Note: the PDK is modified. The flow below ran on IHP SG13G2 with a modified .lib file, in which the cells' delays, pin capacitances and power were randomly rescaled. The results are therefore not those of the original IHP SG13G2. The other PDK files (.lef, .gds, wire RC) are unchanged.

===== config.mk =====
export PLATFORM = ihp-sg13g2
export DESIGN_NAME = seq_pattern_tx
export DESIGN_NICKNAME = d
export VERILOG_FILES = /design/src/rtl/seq_pkg.sv /design/src/rtl/seq_shift_ctr.sv /design/src/rtl/seq_pattern_tx.sv
export SDC_FILE = /design/constraint.sdc
export NUM_CORES = 1
export LEC_CHECK = 0
export ABC_AREA = 1
export BUFFER_PORTS_ARGS = -buffer_cell sg13g2_buf_1
export CORE_MARGIN = 22
export CORE_UTILIZATION = 50
export DETAILED_ROUTE_END_ITERATION = 12
export LIB_FILES = /design/modified/sg13g2_stdcell_typ_1p20V_25C.lib
export MAX_ROUTING_LAYER = Metal4
export PLACE_DENSITY_LB_ADDON = 0.08
export SLEW_MARGIN = 5
export SYNTH_ARGS = -nofsm -noshare
export SYNTH_HDL_FRONTEND = slang
export SYNTH_SLANG_ARGS = --single-unit

===== constraint.sdc =====
create_clock -name clk -period 1.2 [get_ports clk]
set_input_delay 0.24 -clock clk [delete_from_list [all_inputs] [get_ports clk]]
set_output_delay 0.24 -clock clk [all_outputs]
set_load 0.1 [all_outputs]

===== src/rtl/seq_pkg.sv =====
// Shared types and default constants for the serial pattern transmitter.
package seq_pkg;

  // Transmitter control states. The S_ prefix keeps the names clear of the
  // GAP parameter that every user of this package also declares.
  typedef enum logic [1:0] {
    S_IDLE  = 2'd0,
    S_SHIFT = 2'd1,
    S_GAP   = 2'd2,
    S_DONE  = 2'd3
  } seq_state_t;

  localparam int SEQ_WIDTH = 8;
  localparam int SEQ_GAP   = 2;

endpackage


===== src/rtl/seq_shift_ctr.sv =====
// Loadable down-counter with a terminal-count flag. It saturates at zero
// instead of wrapping. Used for the bit index, the repeat count and the gap count.
module seq_shift_ctr #(
  parameter int W = 4
) (
  input  logic         clk,
  input  logic         rst,
  input  logic         load,
  input  logic [W-1:0] load_val,
  input  logic         dec,
  output logic [W-1:0] count,
  output logic         tc
);

  logic [W-1:0] count_q;
  logic [W-1:0] count_d;

  // Next count: a load wins over a decrement, and a decrement stops at zero.
  always_comb begin
    // NOTE: give every always_comb output a default first; a path that leaves it unassigned infers a latch.
    count_d = count_q;
    if (load) begin
      count_d = load_val;
    end else if (dec && (count_q != '0)) begin
      count_d = count_q - 1'b1;
    end
  end

  // Count register with synchronous active-high reset.
  always_ff @(posedge clk) begin
    // NOTE: flops take non-blocking (<=) so every register samples pre-edge values regardless of block order.
    if (rst) begin
      count_q <= '0;
    end else begin
      count_q <= count_d;
    end
  end

  assign count = count_q;
  assign tc    = (count_q == '0);

endmodule


===== src/rtl/seq_pattern_tx.sv =====
// Serial bit-pattern transmitter. It accepts a pattern, a length and a repeat
// count through a valid/ready handshake. It shifts the active field out
// MSB-first, with GAP idle cycles between repetitions. A one-cycle done pulse
// follows the final bit.
module seq_pattern_tx
  import seq_pkg::*;
#(
  parameter int WIDTH = SEQ_WIDTH,
  parameter int LEN_W = $clog2(WIDTH) + 1,
  parameter int REP_W = 4,
  parameter int GAP   = SEQ_GAP
) (
  input  logic             clk,
  input  logic             rst,
  input  logic             load_valid,
  output logic             load_ready,
  input  logic [WIDTH-1:0] pattern,
  input  logic [LEN_W-1:0] len,
  input  logic [REP_W-1:0] rep,
  output logic             dout,
  output logic             dout_valid,
  output logic             busy,
  output logic             done
);

  localparam int IDX_W  = $clog2(WIDTH);
  localparam int GAP_W  = (GAP > 1) ? $clog2(GAP) : 1;
  localparam int GAP_M1 = (GAP > 0) ? GAP - 1 : 0;
  localparam logic [LEN_W-1:0] WIDTH_L = LEN_W'(WIDTH);
  localparam logic [GAP_W-1:0] GAP_LD  = GAP_W'(GAP_M1);

  seq_state_t       state_q, state_d;
  logic [WIDTH-1:0] pat_q, pat_d;
  logic [LEN_W-1:0] len_q, len_d;
  logic [LEN_W-1:0] len_eff;

  logic             dout_q, dout_d;
  logic             dout_valid_q, dout_valid_d;
  logic             busy_q, busy_d;
  logic             done_q, done_d;
  logic             load_ready_q, load_ready_d;

  logic             idx_load, idx_dec, idx_tc;
  logic [IDX_W-1:0] idx_load_val, idx_q, dout_sel;
  logic             rep_load, rep_dec, rep_tc;
  logic [REP_W-1:0] rep_cnt;
  logic             gap_load, gap_dec, gap_tc;
  logic [GAP_W-1:0] gap_cnt;

  // Position of the next bit to send, counting down to 0.
  seq_shift_ctr #(.W(IDX_W)) u_idx_ctr (
    .clk      (clk),
    .rst      (rst),
    .load     (idx_load),
    .load_val (idx_load_val),
    .dec      (idx_dec),
    .count    (idx_q),
    .tc       (idx_tc)
  );

  // Repetitions still owed after the current one.
  seq_shift_ctr #(.W(REP_W)) u_rep_ctr (
    .clk      (clk),
    .rst      (rst),
    .load     (rep_load),
    .load_val (rep),
    .dec      (rep_dec),
    .count    (rep_cnt),
    .tc       (rep_tc)
  );

  // Idle cycles left in the current inter-repeat gap.
  seq_shift_ctr #(.W(GAP_W)) u_gap_ctr (
    .clk      (clk),
    .rst      (rst),
    .load     (gap_load),
    .load_val (GAP_LD),
    .dec      (gap_dec),
    .count    (gap_cnt),
    .tc       (gap_tc)
  );

  // A length of zero or above WIDTH means "send the whole word".
  assign len_eff = ((len == '0) || (len > WIDTH_L)) ? WIDTH_L : len;

  // Next-state, counter control, and next values of the registered outputs.
  always_comb begin
    state_d      = state_q;
    pat_d        = pat_q;
    len_d        = len_q;
    idx_load     = 1'b0;
    idx_load_val = IDX_W'(len_q - 1'b1);
    idx_dec      = 1'b0;
    rep_load     = 1'b0;
    rep_dec      = 1'b0;
    gap_load     = 1'b0;
    gap_dec      = 1'b0;

    unique case (state_q)
      S_IDLE: begin
        if (load_valid && load_ready_q) begin
          state_d      = S_SHIFT;
          pat_d        = pattern;
          len_d        = len_eff;
          idx_load     = 1'b1;
          idx_load_val = IDX_W'(len_eff - 1'b1);
          rep_load     = 1'b1;
        end
      end
      S_SHIFT: begin
        if (!idx_tc) begin
          idx_dec = 1'b1;
        end else if (rep_tc) begin
          state_d = S_DONE;
        end else begin
          rep_dec = 1'b1;
          if (GAP > 0) begin
            gap_load = 1'b1;
            state_d  = S_GAP;
          end else begin
            idx_load = 1'b1;
          end
        end
      end
      S_GAP: begin
        if (gap_tc) begin
          state_d  = S_SHIFT;
          idx_load = 1'b1;
        end else begin
          gap_dec = 1'b1;
        end
      end
      S_DONE: begin
        state_d = S_IDLE;
      end
      default: begin
        state_d = S_IDLE;
      end
    endcase

    // Outputs are registered, so they follow the state being entered.
    dout_sel     = idx_load ? idx_load_val : (idx_q - 1'b1);
    dout_valid_d = (state_d == S_SHIFT);
    dout_d       = dout_valid_d & pat_d[dout_sel];
    busy_d       = (state_d == S_SHIFT) || (state_d == S_GAP);
    done_d       = (state_d == S_DONE);
    load_ready_d = (state_d == S_IDLE);
  end

  // State, captured request and output registers. A reset aborts any request immediately.
  always_ff @(posedge clk) begin
    if (rst) begin
      state_q      <= S_IDLE;
      // NOTE: the captured pattern and length are reset too. This is cheap at this size and keeps the reset state fully defined.
      pat_q        <= '0;
      len_q        <= '0;
      dout_q       <= 1'b0;
      dout_valid_q <= 1'b0;
      busy_q       <= 1'b0;
      done_q       <= 1'b0;
      load_ready_q <= 1'b1;
    end else begin
      state_q      <= state_d;
      pat_q        <= pat_d;
      len_q        <= len_d;
      dout_q       <= dout_d;
      dout_valid_q <= dout_valid_d;
      busy_q       <= busy_d;
      done_q       <= done_d;
      load_ready_q <= load_ready_d;
    end
  end

  assign dout       = dout_q;
  assign dout_valid = dout_valid_q;
  assign busy       = busy_q;
  assign done       = done_q;
  assign load_ready = load_ready_q;

  a_idx_in_range: assert property (@(posedge clk) disable iff (rst)
    (state_q == S_SHIFT) |-> (LEN_W'(idx_q) < len_q));

  a_shift_exit_at_bit0: assert property (@(posedge clk) disable iff (rst)
    ((state_q == S_SHIFT) && (state_d != S_SHIFT)) |-> idx_tc);

  a_gap_in_range: assert property (@(posedge clk) disable iff (rst)
    (state_q == S_GAP) |-> (gap_cnt <= GAP_LD));

  a_rep_no_wrap: assert property (@(posedge clk) disable iff (rst)
    rep_dec |-> (rep_cnt != '0));

endmodule

===== ihp-sg13g2_excerpts/config.mk =====
# Excerpt of ihp-sg13g2/config.mk
# The design's config.mk overrides what is set with ?=.
export DONT_USE_CELLS += \
sg13g2_lgcp_1 \
sg13g2_sighold \
sg13g2_slgcp_1 \
sg13g2_dfrbp_2
export IO_PLACER_V ?= Metal2
export IO_PLACER_H ?= Metal3
export CORE_MARGIN ?= 17.5
export PLACE_DENSITY ?= 0.65
export MIN_ROUTING_LAYER    ?= Metal2
export MAX_ROUTING_LAYER    ?= Metal5

===== ihp-sg13g2_excerpts/tech.lef =====
# Excerpt of ihp-sg13g2/lef/sg13g2_tech.lef
LAYER Metal1
  TYPE ROUTING ;
  DIRECTION HORIZONTAL ;
  PITCH 0.42 ;
  WIDTH 0.16 ;
END Metal1
LAYER Metal2
  TYPE ROUTING ;
  DIRECTION VERTICAL ;
  PITCH 0.48 ;
  WIDTH 0.20 ;
END Metal2
LAYER Metal3
  TYPE ROUTING ;
  DIRECTION HORIZONTAL ;
  PITCH 0.42 ;
  WIDTH 0.20 ;
END Metal3
LAYER Metal4
  TYPE ROUTING ;
  DIRECTION VERTICAL ;
  PITCH 0.48 ;
  WIDTH 0.20 ;
END Metal4
LAYER Metal5
  TYPE ROUTING ;
  DIRECTION HORIZONTAL ;
  PITCH 0.42 ;
  WIDTH 0.20 ;
END Metal5
# Excerpt of ihp-sg13g2/lef/sg13g2_stdcell.lef
SITE CoreSite
  CLASS CORE ;
  SIZE 0.48 BY 3.78 ;
END CoreSite

===== ihp-sg13g2_excerpts/setRC.tcl =====
# Excerpt of ihp-sg13g2/setRC.tcl
# Resistance in kohm and capacitance in pF, per um of wire. Final timing uses extracted values instead.
set_layer_rc -layer Metal2 -resistance 2.53519E-03 -capacitance 1.69121E-04
set_layer_rc -layer Metal3 -resistance 1.54329E-03 -capacitance 1.82832E-04
set_layer_rc -layer Metal4 -resistance 6.31424E-04 -capacitance 1.66454E-04
set_layer_rc -layer Metal5 -resistance 6.84051E-04 -capacitance 8.57431E-05
set_wire_rc -signal -resistance 2.07259E-03 -capacitance 1.73072E-04
set_wire_rc -clock -resistance 2.48603E-03 -capacitance 1.44812E-04

===== ihp-sg13g2_excerpts/modified/cells.lib =====
/* Modified .lib (not the original IHP SG13G2 values) */
/* An excerpt, not the whole library; the values are the modified ones that the flow read. Cells:
   for some kinds of gate, the type with the most total area after synthesis (run 1). Some cells of
   the worst setup path after layout (run 1) are included. Delay tables are given for some arcs of
   that path, cut to the rows and columns near its slews and loads. Of an arc's conditions, only
   those that set its delay on the path are kept. Further tables are examples, with their first few
   index points only. Everything else is left out. */
/* /design/modified/sg13g2_stdcell_typ_1p20V_25C.lib (modified) */
library (sg13g2_stdcell_typ_1p20V_25C) {
  delay_model : table_lookup;
  capacitive_load_unit (1,pf);
  leakage_power_unit : "1pW";
  time_unit : "1ns";
  voltage_unit : "1V";
  input_threshold_pct_fall : 50;
  input_threshold_pct_rise : 50;
  nom_voltage : 1.2;
  output_threshold_pct_fall : 50;
  output_threshold_pct_rise : 50;
  slew_lower_threshold_pct_fall : 20;
  slew_lower_threshold_pct_rise : 20;
  slew_upper_threshold_pct_fall : 80;
  slew_upper_threshold_pct_rise : 80;
  power_lut_template (POWER_7x7ds1) {
    variable_1 : input_transition_time;
    variable_2 : total_output_net_capacitance;
  }
  lu_table_template (TIMING_DELAY_7x7ds1) {
    variable_1 : input_net_transition;
    variable_2 : total_output_net_capacitance;
  }
  power_lut_template (passive_POWER_7x1ds1) {
    variable_1 : input_transition_time;
  }
  cell (sg13g2_a21o_1) {
    area : 12.7008;
    pin (X) {
      direction : "output";
      function : "((A1*A2)+B1)";
      max_capacitance : 0.3;
      timing () {
        related_pin : "B1";
        timing_sense : positive_unate;
        timing_type : combinational;
        when : "(A1 * !A2)";
        cell_rise (TIMING_DELAY_7x7ds1) {
          index_1 ("0.0186, 0.0966");
          index_2 ("0.001, 0.0234");
          values ( \
            "0.0375547, 0.0846192", \
            "0.0617335, 0.109906" \
          );
        }
      }
    }
    pin (A1) {
      direction : "input";
      capacitance : 0.00290781;
    }
    pin (A2) {
      direction : "input";
      capacitance : 0.00300385;
    }
    pin (B1) {
      direction : "input";
      capacitance : 0.00281584;
    }
  }
  cell (sg13g2_a21oi_1) {
    area : 9.072;
    cell_leakage_power : 109.898;
    pin (Y) {
      direction : "output";
      function : "!((A1*A2)+B1)";
      max_capacitance : 0.3;
    }
    pin (A1) {
      direction : "input";
      capacitance : 0.00322489;
    }
    pin (A2) {
      direction : "input";
      capacitance : 0.00326295;
    }
    pin (B1) {
      direction : "input";
      capacitance : 0.00307977;
    }
  }
  cell (sg13g2_and3_1) {
    area : 12.7008;
    cell_leakage_power : 112.93;
    pin (X) {
      direction : "output";
      function : "(A*B*C)";
      max_capacitance : 0.3;
      timing () {
        related_pin : "A";
        timing_sense : positive_unate;
        timing_type : combinational;
        cell_rise (TIMING_DELAY_7x7ds1) {
          index_1 ("0.0186, 0.0966, 0.174");
          index_2 ("0.001, 0.0234");
          values ( \
            "0.0943954, 0.173783", \
            "0.127785, 0.207709", \
            "0.152091, 0.233627" \
          );
        }
      }
    }
    pin (A) {
      direction : "input";
      capacitance : 0.00334715;
    }
    pin (B) {
      direction : "input";
      capacitance : 0.00331902;
    }
    pin (C) {
      direction : "input";
      capacitance : 0.00332967;
    }
  }
  cell (sg13g2_buf_8) {
    area : 23.5872;
    cell_leakage_power : 332.491;
    pin (X) {
      direction : "output";
      function : "A";
      max_capacitance : 2.4;
      timing () {
        related_pin : "A";
        timing_sense : positive_unate;
        timing_type : combinational;
        cell_rise (TIMING_DELAY_7x7ds1) {
          index_1 ("0.0186, 0.0966, 0.174");
          index_2 ("0.001, 0.1872");
          values ( \
            "0.0553117, 0.127424", \
            "0.0927417, 0.166018", \
            "0.117093, 0.192313" \
          );
        }
      }
    }
    pin (A) {
      direction : "input";
      capacitance : 0.00967933;
    }
  }
  cell (sg13g2_dfrbpq_1) {
    area : 48.9888;
    cell_leakage_power : 321.625;
    pin (Q) {
      direction : "output";
      function : "IQ";
      max_capacitance : 0.3;
      timing () {
        related_pin : "CLK";
        timing_sense : non_unate;
        timing_type : rising_edge;
        cell_fall (TIMING_DELAY_7x7ds1) {
          index_1 ("0.0186, 0.0966");
          index_2 ("0.001, 0.0234");
          values ( \
            "0.118799, 0.161021", \
            "0.147758, 0.190077" \
          );
        }
      }
    }
    pin (CLK) {
      direction : "input";
      capacitance : 0.00373907;
      internal_power () {
        rise_power (passive_POWER_7x1ds1) {
          index_1 ("0.0186, 0.0966");
          values ( \
            "0.0142504, 0.013752" \
          );
        }
      }
    }
    pin (D) {
      direction : "input";
      capacitance : 0.00191649;
    }
    pin (RESET_B) {
      direction : "input";
      capacitance : 0.00686699;
    }
    ff (IQ,IQN) {
      clear : "RESET_B'";
      clocked_on : "CLK";
      next_state : "D";
    }
  }
  cell (sg13g2_inv_1) {
    area : 5.4432;
    cell_leakage_power : 32.7617;
    pin (Y) {
      direction : "output";
      function : "!(A)";
      max_capacitance : 0.3;
      timing () {
        related_pin : "A";
        timing_sense : negative_unate;
        timing_type : combinational;
        cell_rise (TIMING_DELAY_7x7ds1) {
          index_1 ("0.0186, 0.0966, 0.174");
          index_2 ("0.001, 0.0234");
          values ( \
            "0.0263228, 0.108668", \
            "0.0509868, 0.163045", \
            "0.0633079, 0.206118" \
          );
        }
      }
    }
    pin (A) {
      direction : "input";
      capacitance : 0.00375636;
    }
  }
  cell (sg13g2_mux2_1) {
    area : 18.144;
    cell_leakage_power : 187.218;
    pin (X) {
      direction : "output";
      function : "(!S*A0)+(S*A1)";
      max_capacitance : 0.3;
      timing () {
        related_pin : "A0";
        timing_sense : positive_unate;
        timing_type : combinational;
        cell_rise (TIMING_DELAY_7x7ds1) {
          index_1 ("0.0186, 0.0966");
          index_2 ("0.001, 0.0234, 0.039");
          values ( \
            "0.0606548, 0.114873, 0.148953", \
            "0.08792, 0.142394, 0.176548" \
          );
        }
      }
      internal_power () {
        related_pin : "S";
        rise_power (POWER_7x7ds1) {
          index_1 ("0.0186, 0.0966");
          index_2 ("0.001, 0.0234, 0.039");
          values ( \
            "0.0137967, 0.0143752, 0.014417", \
            "0.0136579, 0.014207, 0.0142958" \
          );
        }
      }
    }
    pin (A0) {
      direction : "input";
      capacitance : 0.00280836;
    }
    pin (A1) {
      direction : "input";
      capacitance : 0.00291346;
    }
    pin (S) {
      direction : "input";
      capacitance : 0.00510081;
    }
  }
  cell (sg13g2_nand2_1) {
    area : 7.2576;
    cell_leakage_power : 59.3093;
    pin (Y) {
      direction : "output";
      function : "!(A*B)";
      max_capacitance : 0.3;
    }
    pin (A) {
      direction : "input";
      capacitance : 0.00314566;
    }
    pin (B) {
      direction : "input";
      capacitance : 0.00324615;
    }
  }
  cell (sg13g2_nand2_2) {
    area : 10.8864;
    pin (Y) {
      direction : "output";
      function : "!(A*B)";
      max_capacitance : 0.6;
      timing () {
        related_pin : "A";
        timing_sense : negative_unate;
        timing_type : combinational;
        cell_fall (TIMING_DELAY_7x7ds1) {
          index_1 ("0.0186, 0.0966, 0.174");
          index_2 ("0.001, 0.0468, 0.078");
          values ( \
            "0.0319228, 0.14776, 0.224233", \
            "0.0559638, 0.195368, 0.27277", \
            "0.0695283, 0.236719, 0.31887" \
          );
        }
      }
    }
    pin (A) {
      direction : "input";
      capacitance : 0.00609487;
    }
    pin (B) {
      direction : "input";
      capacitance : 0.00622731;
    }
  }
  cell (sg13g2_nor2_1) {
    area : 7.2576;
    cell_leakage_power : 72.9727;
    pin (Y) {
      direction : "output";
      function : "!(A+B)";
      max_capacitance : 0.3;
      timing () {
        related_pin : "B";
        timing_sense : negative_unate;
        timing_type : combinational;
        cell_rise (TIMING_DELAY_7x7ds1) {
          index_1 ("0.0186, 0.0966");
          index_2 ("0.001, 0.0234");
          values ( \
            "0.0258739, 0.122555", \
            "0.0425724, 0.148327" \
          );
        }
      }
      internal_power () {
        related_pin : "B";
        rise_power (POWER_7x7ds1) {
          index_1 ("0.0186, 0.0966, 0.174");
          index_2 ("0.001, 0.0234, 0.039");
          values ( \
            "0.00264085, 0.00313479, 0.00313775", \
            "0.00254223, 0.00283533, 0.00287733", \
            "0.0027244, 0.00280918, 0.00283169" \
          );
        }
      }
    }
    pin (A) {
      direction : "input";
      capacitance : 0.00276702;
    }
    pin (B) {
      direction : "input";
      capacitance : 0.00265634;
    }
  }
  cell (sg13g2_nor2_2) {
    area : 10.8864;
    pin (Y) {
      direction : "output";
      function : "!(A+B)";
      max_capacitance : 0.3;
      timing () {
        related_pin : "B";
        timing_sense : negative_unate;
        timing_type : combinational;
        cell_rise (TIMING_DELAY_7x7ds1) {
          index_1 ("0.0186, 0.0966, 0.174");
          index_2 ("0.001, 0.0234");
          values ( \
            "0.0226745, 0.0725016", \
            "0.037657, 0.0972667", \
            "0.0453666, 0.117977" \
          );
        }
      }
    }
    pin (A) {
      direction : "input";
      capacitance : 0.00528102;
    }
    pin (B) {
      direction : "input";
      capacitance : 0.00509993;
    }
  }
  cell (sg13g2_nor2b_1) {
    area : 9.072;
    pin (Y) {
      direction : "output";
      function : "!(A+!B_N)";
      max_capacitance : 0.3;
      timing () {
        related_pin : "A";
        timing_sense : negative_unate;
        timing_type : combinational;
        cell_fall (TIMING_DELAY_7x7ds1) {
          index_1 ("0.0186, 0.0966");
          index_2 ("0.001, 0.0234");
          values ( \
            "0.0159614, 0.0538101", \
            "0.0314478, 0.0874452" \
          );
        }
      }
    }
    pin (A) {
      direction : "input";
      capacitance : 0.00266037;
    }
    pin (B_N) {
      direction : "input";
      capacitance : 0.002062;
    }
  }
  cell (sg13g2_o21ai_1) {
    area : 9.072;
    cell_leakage_power : 124.107;
    pin (Y) {
      direction : "output";
      function : "!((A1+A2)*B1)";
      max_capacitance : 0.3;
      timing () {
        related_pin : "A1";
        timing_sense : negative_unate;
        timing_type : combinational;
        cell_rise (TIMING_DELAY_7x7ds1) {
          index_1 ("0.0186, 0.0966");
          index_2 ("0.001, 0.0234");
          values ( \
            "0.0655047, 0.219154", \
            "0.0934413, 0.250911" \
          );
        }
      }
    }
    pin (A1) {
      direction : "input";
      capacitance : 0.00394471;
    }
    pin (A2) {
      direction : "input";
      capacitance : 0.0039085;
    }
    pin (B1) {
      direction : "input";
      capacitance : 0.00375527;
    }
  }
  cell (sg13g2_tiehi) {
    area : 7.2576;
    cell_leakage_power : 40.0656;
    pin (L_HI) {
      direction : "output";
      function : "1";
    }
  }
  cell (sg13g2_xnor2_1) {
    area : 14.5152;
    cell_leakage_power : 136.337;
    pin (Y) {
      direction : "output";
      function : "!(A^B)";
      max_capacitance : 0.3;
      timing () {
        related_pin : "A";
        timing_sense : non_unate;
        timing_type : combinational;
        cell_rise (TIMING_DELAY_7x7ds1) {
          index_1 ("0.0186, 0.0966, 0.174");
          index_2 ("0.001, 0.0234, 0.039");
          values ( \
            "0.0473246, 0.162181, 0.240422", \
            "0.0712859, 0.190167, 0.268725", \
            "0.0861711, 0.214339, 0.293575" \
          );
        }
      }
    }
    pin (A) {
      direction : "input";
      capacitance : 0.00567801;
    }
    pin (B) {
      direction : "input";
      capacitance : 0.00513919;
    }
  }
}

# results with the modified .lib
[The excerpt's cells in the synthesized netlist (run 1)]
Instances and area
  dfrbpq_1: number 26, area 1273.7 um^2
  nor2_1: number 34, area 246.8 um^2
  mux2_1: number 7, area 127.0 um^2
  a21oi_1: number 12, area 108.9 um^2
  nor2b_1: number 12, area 108.9 um^2
  inv_1: number 14, area 76.2 um^2
  nor2_2: number 6, area 65.3 um^2
  xnor2_1: number 4, area 58.1 um^2
  nand2_1: number 5, area 36.3 um^2
  o21ai_1: number 4, area 36.3 um^2
  buf_8: number 1, area 23.6 um^2
  a21o_1: number 1, area 12.7 um^2
  and3_1: number 1, area 12.7 um^2
  nand2_2: number 1, area 10.9 um^2
  tiehi: number 1, area 7.3 um^2
  types not in the excerpt (11): number 36, area 357.2 um^2
  total: number 165, area 2561.7 um^2

[Slew, load and delay along the final worst setup path (run 1)]
With extracted wires. A load is pins plus wire; the timer also models wire resistance, so a delay can differ from the table's value at that load.
Launch
  kind: reg-to-reg
  clock arrival at the launching flip-flop: 0.2037 ns
Arc by arc
  dfrbpq_1: timing arc CLK -> Q, edge in and out rise -> fall, wire delay to the input 0.0000 ns, input transition 0.0547 ns, load 0.0194 pF, cell delay 0.1669 ns, arrival at the output 0.3705 ns
  nor2_2: timing arc A -> Y, edge in and out fall -> rise, wire delay to the input 0.0002 ns, input transition 0.0519 ns, load 0.0160 pF, cell delay 0.0700 ns, arrival at the output 0.4408 ns
  nand2_1: timing arc A -> Y, edge in and out rise -> fall, wire delay to the input 0.0002 ns, input transition 0.0608 ns, load 0.0108 pF, cell delay 0.1011 ns, arrival at the output 0.5421 ns
  nor2_1: timing arc B -> Y, edge in and out fall -> rise, wire delay to the input 0.0001 ns, input transition 0.0881 ns, load 0.0127 pF, cell delay 0.0953 ns, arrival at the output 0.6375 ns
  nor2b_1: timing arc A -> Y, edge in and out rise -> fall, wire delay to the input 0.0002 ns, input transition 0.0925 ns, load 0.0045 pF, cell delay 0.0393 ns, arrival at the output 0.6770 ns
  inv_1: timing arc A -> Y, edge in and out fall -> rise, wire delay to the input 0.0000 ns, input transition 0.0253 ns, load 0.0073 pF, cell delay 0.0523 ns, arrival at the output 0.7294 ns
  a21oi_2: timing arc A1 -> Y, edge in and out rise -> fall, wire delay to the input 0.0001 ns, input transition 0.0479 ns, load 0.0260 pF, cell delay 0.0727 ns, arrival at the output 0.8021 ns
  nor2_2: timing arc B -> Y, edge in and out fall -> rise, wire delay to the input 0.0004 ns, input transition 0.0672 ns, load 0.0196 pF, cell delay 0.0783 ns, arrival at the output 0.8808 ns
  nand2_2: timing arc A -> Y, edge in and out rise -> fall, wire delay to the input 0.0002 ns, input transition 0.0740 ns, load 0.0139 pF, cell delay 0.0864 ns, arrival at the output 0.9675 ns
  inv_1: timing arc A -> Y, edge in and out fall -> rise, wire delay to the input 0.0001 ns, input transition 0.0740 ns, load 0.0083 pF, cell delay 0.0776 ns, arrival at the output 1.0452 ns
  a21o_1: timing arc B1 -> X, edge in and out rise -> rise, wire delay to the input 0.0001 ns, input transition 0.0642 ns, load 0.0034 pF, cell delay 0.0568 ns, arrival at the output 1.1020 ns
At the end point
  arrival time: 1.1021 ns
  required time: 1.3178 ns
  path slack: 0.2157 ns

# results with the modified .lib
==> results.py, run 1 <==
metrics = {
    "place": {
        "place.port_buffers": 23,
        "gp_congestion": 0.6315,
        "postPlaceCellArea_um2": 2908,
        "hpwl_um": 3471,
        "place_inst": 215,
    },
    "floorplanning": {
        "dieHeight_um": 115.6,
        "pin_count": 24,
        "core_region_area_um2": 4834,
        "fp-row-count": 18,
        "die_area_um2": 13360,
        "well_tap_count": 0,
        "die_x_um": 115.6,
        "start_util": 0.5300,
    },
    "clocking": {
        "clock_latency_ns": 0.20,
        "postCtsSetupBuffers": 0,
        "path_clk_slew_ns": 0.05,
        "numCtsBuffers": 5,
        "cts_resized": 0,
        "cts.sinks": 26,
        "cts_root_buf": "buf_4",
        "hold_buffers": 0,
        "cts_tree": "built",
        "cts_buffer_depth": 2,
        "htreeDepth": 2,
    },
    "final_layout": {
        "nFillCells": 274,
        "syn_to_final_growth_pct": 16.78,
        "ff_latch_area_um2": 1274,
        "drive_gt1_frac": 0.09459,
        "layout_common_cells": "34 x nor2_1, 28 x buf_1, 26 x dfrbpq_1, 26 x tiehi, 18 x nor3_1",
        "layout.nets": 241,
        "stdcell_count": 222,
        "multiInputGateArea_um2": 1125,
        "diodes": 0,
        "final_common_cell": "nor2_1",
        "design_area_um2": 2992,
    },
    "logic_synthesis": {
        "synth_cell_types": 26,
        "synth_simple_gate_area_frac": 0.2727,
        "ys_seq_area_frac": 0.4972,
        "synth_comb_area_leader": "simple AND/OR/NAND/NOR gates",
        "synth-seq-cells": 26,
        "syn-cell-area_um2": 2562,
        "synthCells": 165,
        "synthXorXnorAreaFrac": 0.02833,
        "syn_area_per_cell_um2": 15.53,
        "ys_warn_count": 1,
        "synth_mux_area_frac": 0.04958,
        "synth_compound_area_frac": 0.08846,
    },
    "routing": {
        "ant_nets": 0,
        "wl_um": 4262,
        "drt_iter0_markers": 28,
        "num_vias": 1153,
        "via_per_inst": 5.194,
        "wl_per_cell_um": 19.20,
        "drc": 0,
        "dr.pass1.iters": 4,
    },
    "critical_path": {
        "start_kind": "register",
        "end_kind": "register",
        "path_max_fanout": 5,
        "path_class": "register to register",
        "cp.arrival_ns": 1.10,
        "worst_ep_required_time_ns": 1.32,
    },
    "timing": {
        "setup_viol": 0,
        "tightest_slew_ns": 0.4186,
        "fin_tns_setup_ns": 0,
        "fin_crit_sh": 0.8203,
        "slew-limit-headroom": 0.8330,
        "drv_fanout": 0,
        "rsz0062_at_grt": "false",
        "finalCriticalPeriod_ns": 0.9843,
        "fmax_ghz": 1.016,
        "drv_slew": 0,
        "hold_viol_final": 0,
        "finClkSkew_ns": 0.002528,
    },
    "power": {
        "p_sw_frac": 0.3007,
        "p_leak_nw": 85.80,
        "fin_total_pwr_mw": 3.985,
        "p_sw_mw": 1.199,
        "seqPwrFrac": 0.512,
        "combPwrFrac": 0.374,
        "clockPowerShare": 0.114,
        "power_density_nw_per_um2": 1332,
        "intPower_mw": 2.787,
        "ir_drop_mv": 7.804,
    },
    "flow_run": {
        "maxCapViolations": 0,
    },
    "global_routing": {
        "antenna_found_initial": 0,
        "grt_max_degree": 9,
        "grt_overflow": 0,
        "grt_pass1_vias": 1255,
        "track_usage": 0.06667,
        "grt_pass1_wl_um": 7293,
    },
    "min_path": {
        "hold_path_class": "primary input to register",
    },
    "outcome": {
        "status": "finished clean",
    },
}
cell usage after synthesis:
cell / n / share of area
a21o_1: 1 / 0.0050
a21oi_1: 12 / 0.042
a21oi_2: 1 / 0.0057
a22oi_1: 5 / 0.021
and3_1: 1 / 0.0050
buf_1: 2 / 0.0057
buf_2: 1 / 0.0035
buf_8: 1 / 0.0092
dfrbpq_1: 26 / 0.50
inv_1: 14 / 0.030
inv_2: 3 / 0.0085
inv_4: 1 / 0.0042
mux2_1: 7 / 0.050
nand2_1: 5 / 0.014
nand2_2: 1 / 0.0042
nand2b_1: 1 / 0.0035
nor2_1: 34 / 0.096
nor2_2: 6 / 0.025
nor2b_1: 12 / 0.042
nor2b_2: 1 / 0.0050
nor3_1: 18 / 0.064
nor3_2: 2 / 0.013
o21ai_1: 4 / 0.014
tiehi: 1 / 0.0028
xnor2_1: 4 / 0.023
xor2_1: 1 / 0.0057
final timing paths:
kind,startpoint,to,slack [ns],depth (start not counted)
max,u_rep_ctr.count[0]$_SDFFE_PP0P_,busy$_SDFF_PP0_,0.22,10
min,len[2],len_q[2]$_SDFFE_PP0P_,0.21,3
max reg2reg,u_rep_ctr.count[0]$_SDFFE_PP0P_,busy$_SDFF_PP0_,0.22,10
min reg2reg,u_gap_ctr.count$_SDFFE_PP0P_,u_gap_ctr.count$_SDFFE_PP0P_,0.23,2
metal layers:
| layer | wire length (um) | up-vias | track usage |
|---|---|---|---|
| Metal1 | - | 644 | - |
| Metal2 | 2307 | 496 | 0.1218 |
| Metal3 | 1905 | 13 | 0.07527 |
| Metal4 | 49 | 0 | 0 |
| Metal5 | 0 | - | - |
registers in the layout, summed over array words and instances (netlist names):
signal,flops
pat_q,8
u_rep_ctr.count,4
len_q,3
u_idx_ctr.count,3
state_q,2
busy,1
done,1
dout,1
dout_valid,1
load_ready,1
u_gap_ctr.count,1
cell families (layout without fill, tap and decap cells):
group                  Yosys count  count (layout)
AO/OA/AOI/OAI                   23              23
other                            1              26
XOR/XNOR                         5               5
buffers and inverters           22              54
AND/OR/NAND/NOR                 81              81
multiplexers                     7               7
flip-flops                      26              26
power by group through the flow:
stage | Combinational, mW | Sequential (mW) | Clock, mW
floorplan | 1.05 | 2.26 | 0
finish | 1.49 | 2.04 | 0.454
CTS | 1.50 | 2.04 | 0.467
global placement | 1.46 | 2.06 | 0
global route | 1.64 | 2.06 | 0.506
detailed placement | 1.49 | 2.07 | 0
critical path, cell delays in order, from the launching register on:
cell	delay, ns
dfrbpq_1	0.17
nor2_2	0.07
nand2_1	0.10
nor2_1	0.10
nor2b_1	0.04
inv_1	0.05
a21oi_2	0.07
nor2_2	0.08
nand2_2	0.09
inv_1	0.08
a21o_1	0.06
final cells by class:
| cell class | count | share of cell area |
|---|---|---|
| Timing Repair Buffer | 29 | 0.07095 |
| Clock inverter | 2 | 0.003639 |
| Clock buffer | 5 | 0.02426 |
| Tie cell | 26 | 0.06307 |
| Multi-Input combinational cell | 116 | 0.3760 |
| Inverter | 18 | 0.03639 |
| Sequential cell | 26 | 0.4257 |
per-stage QoR:
| step | hold WS, ns | setup slack [ns] | util |
|---|---|---|---|
| after global placement | 0.2109 | 0.09520 | 0.6017 |
| after floorplan | 0.2029 | 0.04128 | - |
| after CTS | 0.2000 | 0.1937 | 0.6190 |
| after global routing | 0.1898 | 0.07909 | 0.6190 |
| after detailed placement | 0.2168 | 0.07957 | 0.6017 |
| final | 0.2052 | 0.2157 | 0.6190 |
Note: power is estimated with default switching activity, not from simulation.
==> inputs of run 2 (changes only) <==
--- a/config.mk
+++ b/config.mk
@@ -5,7 +5,7 @@
 export SDC_FILE = /design/constraint.sdc
 export NUM_CORES = 1
 export LEC_CHECK = 0
-export ABC_AREA = 1
+export ABC_AREA = 0
 export BUFFER_PORTS_ARGS = -buffer_cell sg13g2_buf_1
 export CORE_MARGIN = 22
 export CORE_UTILIZATION = 50
==> constraint.sdc (replaced) <==
create_clock -name clk -period 0.9 [get_ports clk]
set_input_delay 0.18 -clock clk [delete_from_list [all_inputs] [get_ports clk]]
set_output_delay 0.18 -clock clk [all_outputs]
set_load 0.1 [all_outputs]
# results with the modified .lib
==> results.py, run 2 <==
metrics = {
    "power": {
        "intPower_mw": 4.277,
        "p_leak_nw": 73.98,
        "fin_total_pwr_mw": 5.786,
        "p_sw_mw": 1.508,
        "p_sw_frac": 0.2607,
        "clockPowerShare": 0.104,
        "power_density_nw_per_um2": 1749,
        "seqPwrFrac": 0.461,
        "combPwrFrac": 0.435,
        "ir_drop_mv": 30.03,
    },
    "routing": {
        "num_vias": 1228,
        "wl_metal3_um": 1957,
        "wl_um": 4811,
        "wl_per_cell_um": 21.10,
        "via_per_inst": 5.386,
        "drc": 0,
        "drt_iter0_markers": 55,
        "wl_metal2_um": 2710,
        "dr.pass1.iters": 4,
        "ant_nets": 0,
        "wl_metal4_um": 144,
    },
    "floorplanning": {
        "die_x_um": 114.8,
        "fp-row-count": 18,
        "dieHeight_um": 114.8,
        "start_util": 0.5219,
        "well_tap_count": 0,
        "core_region_area_um2": 4801,
        "pin_count": 24,
        "die_area_um2": 13180,
    },
    "clocking": {
        "cts_tree": "built",
        "cts_buffer_depth": 2,
        "cts.sinks": 26,
        "numCtsBuffers": 5,
        "clock_latency_ns": 0.20,
        "path_clk_slew_ns": 0.06,
        "cts_root_buf": "buf_4",
        "htreeDepth": 2,
    },
    "final_layout": {
        "diodes": 0,
        "largest_register_ff_count": 8,
        "final_common_cell": "buf_1",
        "syn_to_final_growth_pct": 32.01,
        "largest_register": "pat_q",
        "layout.nets": 247,
        "drive_gt1_frac": 0.1886,
        "layout_common_cells": "43 x buf_1, 26 x tiehi, 24 x dfrbpq_1",
        "stdcell_count": 228,
    },
    "timing": {
        "rsz0062_at_grt": "true",
        "slew-limit-headroom": 0.9137,
        "tightest_slew_ns": 0.2164,
        "hold_viol_final": 0,
        "setup_viol": 8,
        "worst_slack_ns": -0.1343,
        "drv_slew": 0,
        "finClkSkew_ns": 0.005932,
        "fmax_ghz": 0.9669,
        "finalCriticalPeriod_ns": 1.034,
        "drv_fanout": 0,
        "fin_crit_sh": 1.149,
        "hold_slack_ns": 0.1114,
    },
    "logic_synthesis": {
        "syn-cell-area_um2": 2506,
        "synth_area_leader_cell": "dfrbpq_1",
        "synth.most_common_cell": "dfrbpq_1",
        "ys.flop_type": "dfrbpq_1",
        "synth_common_cells": "26 x dfrbpq_1, 19 x nand2_1, 18 x a21oi_1",
        "syn_area_per_cell_um2": 17.90,
        "synth-seq-cells": 26,
        "synth_cell_types": 28,
        "synth_top_area_frac": 0.5083,
        "synthCells": 140,
        "ys_warn_count": 1,
        "synth.area.top_cells": "dfrbpq_1 51%, mux4_1 7.6%, a21oi_1 6.5%, nand2_1 5.5%, nor2_1 4.9%",
        "ys_seq_area_frac": 0.5083,
    },
    "outcome": {
        "status": "complete, but fails checks",
        "violations": "setup timing",
    },
    "critical_path": {
        "start_kind": "register",
        "path_buf_inv": 1,
        "path_max_fanout": 8,
        "path_class": "register to register",
        "end_kind": "register",
        "crit_chain": "nand2_2 -> nand2b_2 -> buf_4 -> nor2_1 -> a22oi_1 -> mux2_1 -> mux4_1 -> and2_1",
        "crit_family": "simple AND/OR/NAND/NOR gates",
        "cpMaxStageDelayCell": "nand2b_2",
        "critPathMaxStageDelay_ns": 0.16,
        "cp.arrival_ns": 1.15,
        "reg2reg_from": "load_ready$_SDFF_PP1_",
        "cp-startpoint": "load_ready$_SDFF_PP1_",
        "worst_ep_required_time_ns": 1.01,
    },
    "global_routing": {
        "grt_max_degree": 9,
        "antenna_found_initial": 0,
        "grt_pass1_vias": 1270,
        "track_usage": 0.07542,
        "grt_pass1_wl_um": 7675,
        "grt_overflow": 0,
    },
    "min_path": {
        "min_from": "rep[1]",
        "hold_path_class": "primary input to register",
    },
    "place": {
        "place_inst": 209,
        "place.port_buffers": 23,
        "gp_congestion": 0.6066,
        "dp_slack_ns": -0.2798,
        "hpwl_um": 3648,
    },
    "flow_run": {
        "maxCapViolations": 0,
    },
}
## run 2: cell count changes after synthesis, moves of 5 or more
cell,change
mux4_1,+5
inv_1,-13
nor2_1,-17
nor3_1,-13
nand2b_1,+5
a21oi_1,+6
nor2_2,-5
nand2_1,+14
nor2b_1,-6
## run 2: through the flow
stage / instance area [um^2] / utilization / setup TNS, ns
after floorplan: 2691 / - / -0.7531
after global placement: 3034 / 0.6319 / -1.907
after detailed placement: 3034 / 0.6319 / -2.298
after CTS: 3228 / 0.6723 / -0.1413
after global routing: 3308 / 0.6890 / -1.122
final: 3308 / 0.6890 / -0.3539
## run 2: power by group through the flow
stage | sequential (mW) | clock, mW | combinational [mW]
after floorplan | 2.90 | 0 | 1.36
after global placement | 2.68 | 0 | 2.09
after detailed placement | 2.68 | 0 | 2.13
after CTS | 2.67 | 0.620 | 2.33
after global routing | 2.69 | 0.672 | 2.68
final | 2.67 | 0.600 | 2.52
## run 2: path summary, 6_finish.rpt
check	to	slack, ns	cells past startpoint
worst max-delay path	dout$_SDFF_PP0_	-0.13	8
worst min-delay path	u_rep_ctr.count[1]$_SDFFE_PP0P_	0.11	3
worst max register to register	dout$_SDFF_PP0_	-0.13	8
worst min register to register	u_idx_ctr.count[2]$_SDFFE_PP0P_	0.24	2
## run 2: cell type report
class / count / area, um^2
Clock inverter: 2 / 10.89
Multi-Input combinational cell: 106 / 1228
Fill cell: 245 / 1493
Tie cell: 26 / 188.7
Timing Repair Buffer: 62 / 524.4
Sequential cell: 26 / 1277
Inverter: 1 / 5.443
Clock buffer: 5 / 72.58
## run 2: routing by layer
| metal | vias to the layer above | track usage | share of wire |
|---|---|---|---|
| Metal1 | 659 | - | - |
| Metal2 | 545 | 0.1390 | 0.56 |
| Metal4 | 0 | 0.001894 | 0.030 |
| Metal5 | - | - | 0 |
| Metal3 | 24 | 0.08282 | 0.41 |
## run 2: tightest hold or removal path: stages
cell and delay, ns:
buf_1 0.05, nor2_1 0.04, nor3_1 0.03
## run 2: timing repair
action / CTS / global route
setup endpoints to repair: 10 / 18
hold buffers: 0 / 0
hold endpoints to repair: 0 / 0
pin swaps: 0 / 5
cloned: 0 / 0
gates resized for setup: 14 / 11
setup buffers: 6 / 7
## run 2: kinds of logic after synthesis
logic type	Yosys count	share of synthesized area
AND/OR/NAND/NOR	64	0.2172
multiplexers	10	0.1130
flip-flops	26	0.5083
AO/OA/AOI/OAI	25	0.09556
buffers and inverters	7	0.02245
XOR/XNOR	7	0.04055
other	1	0.002897
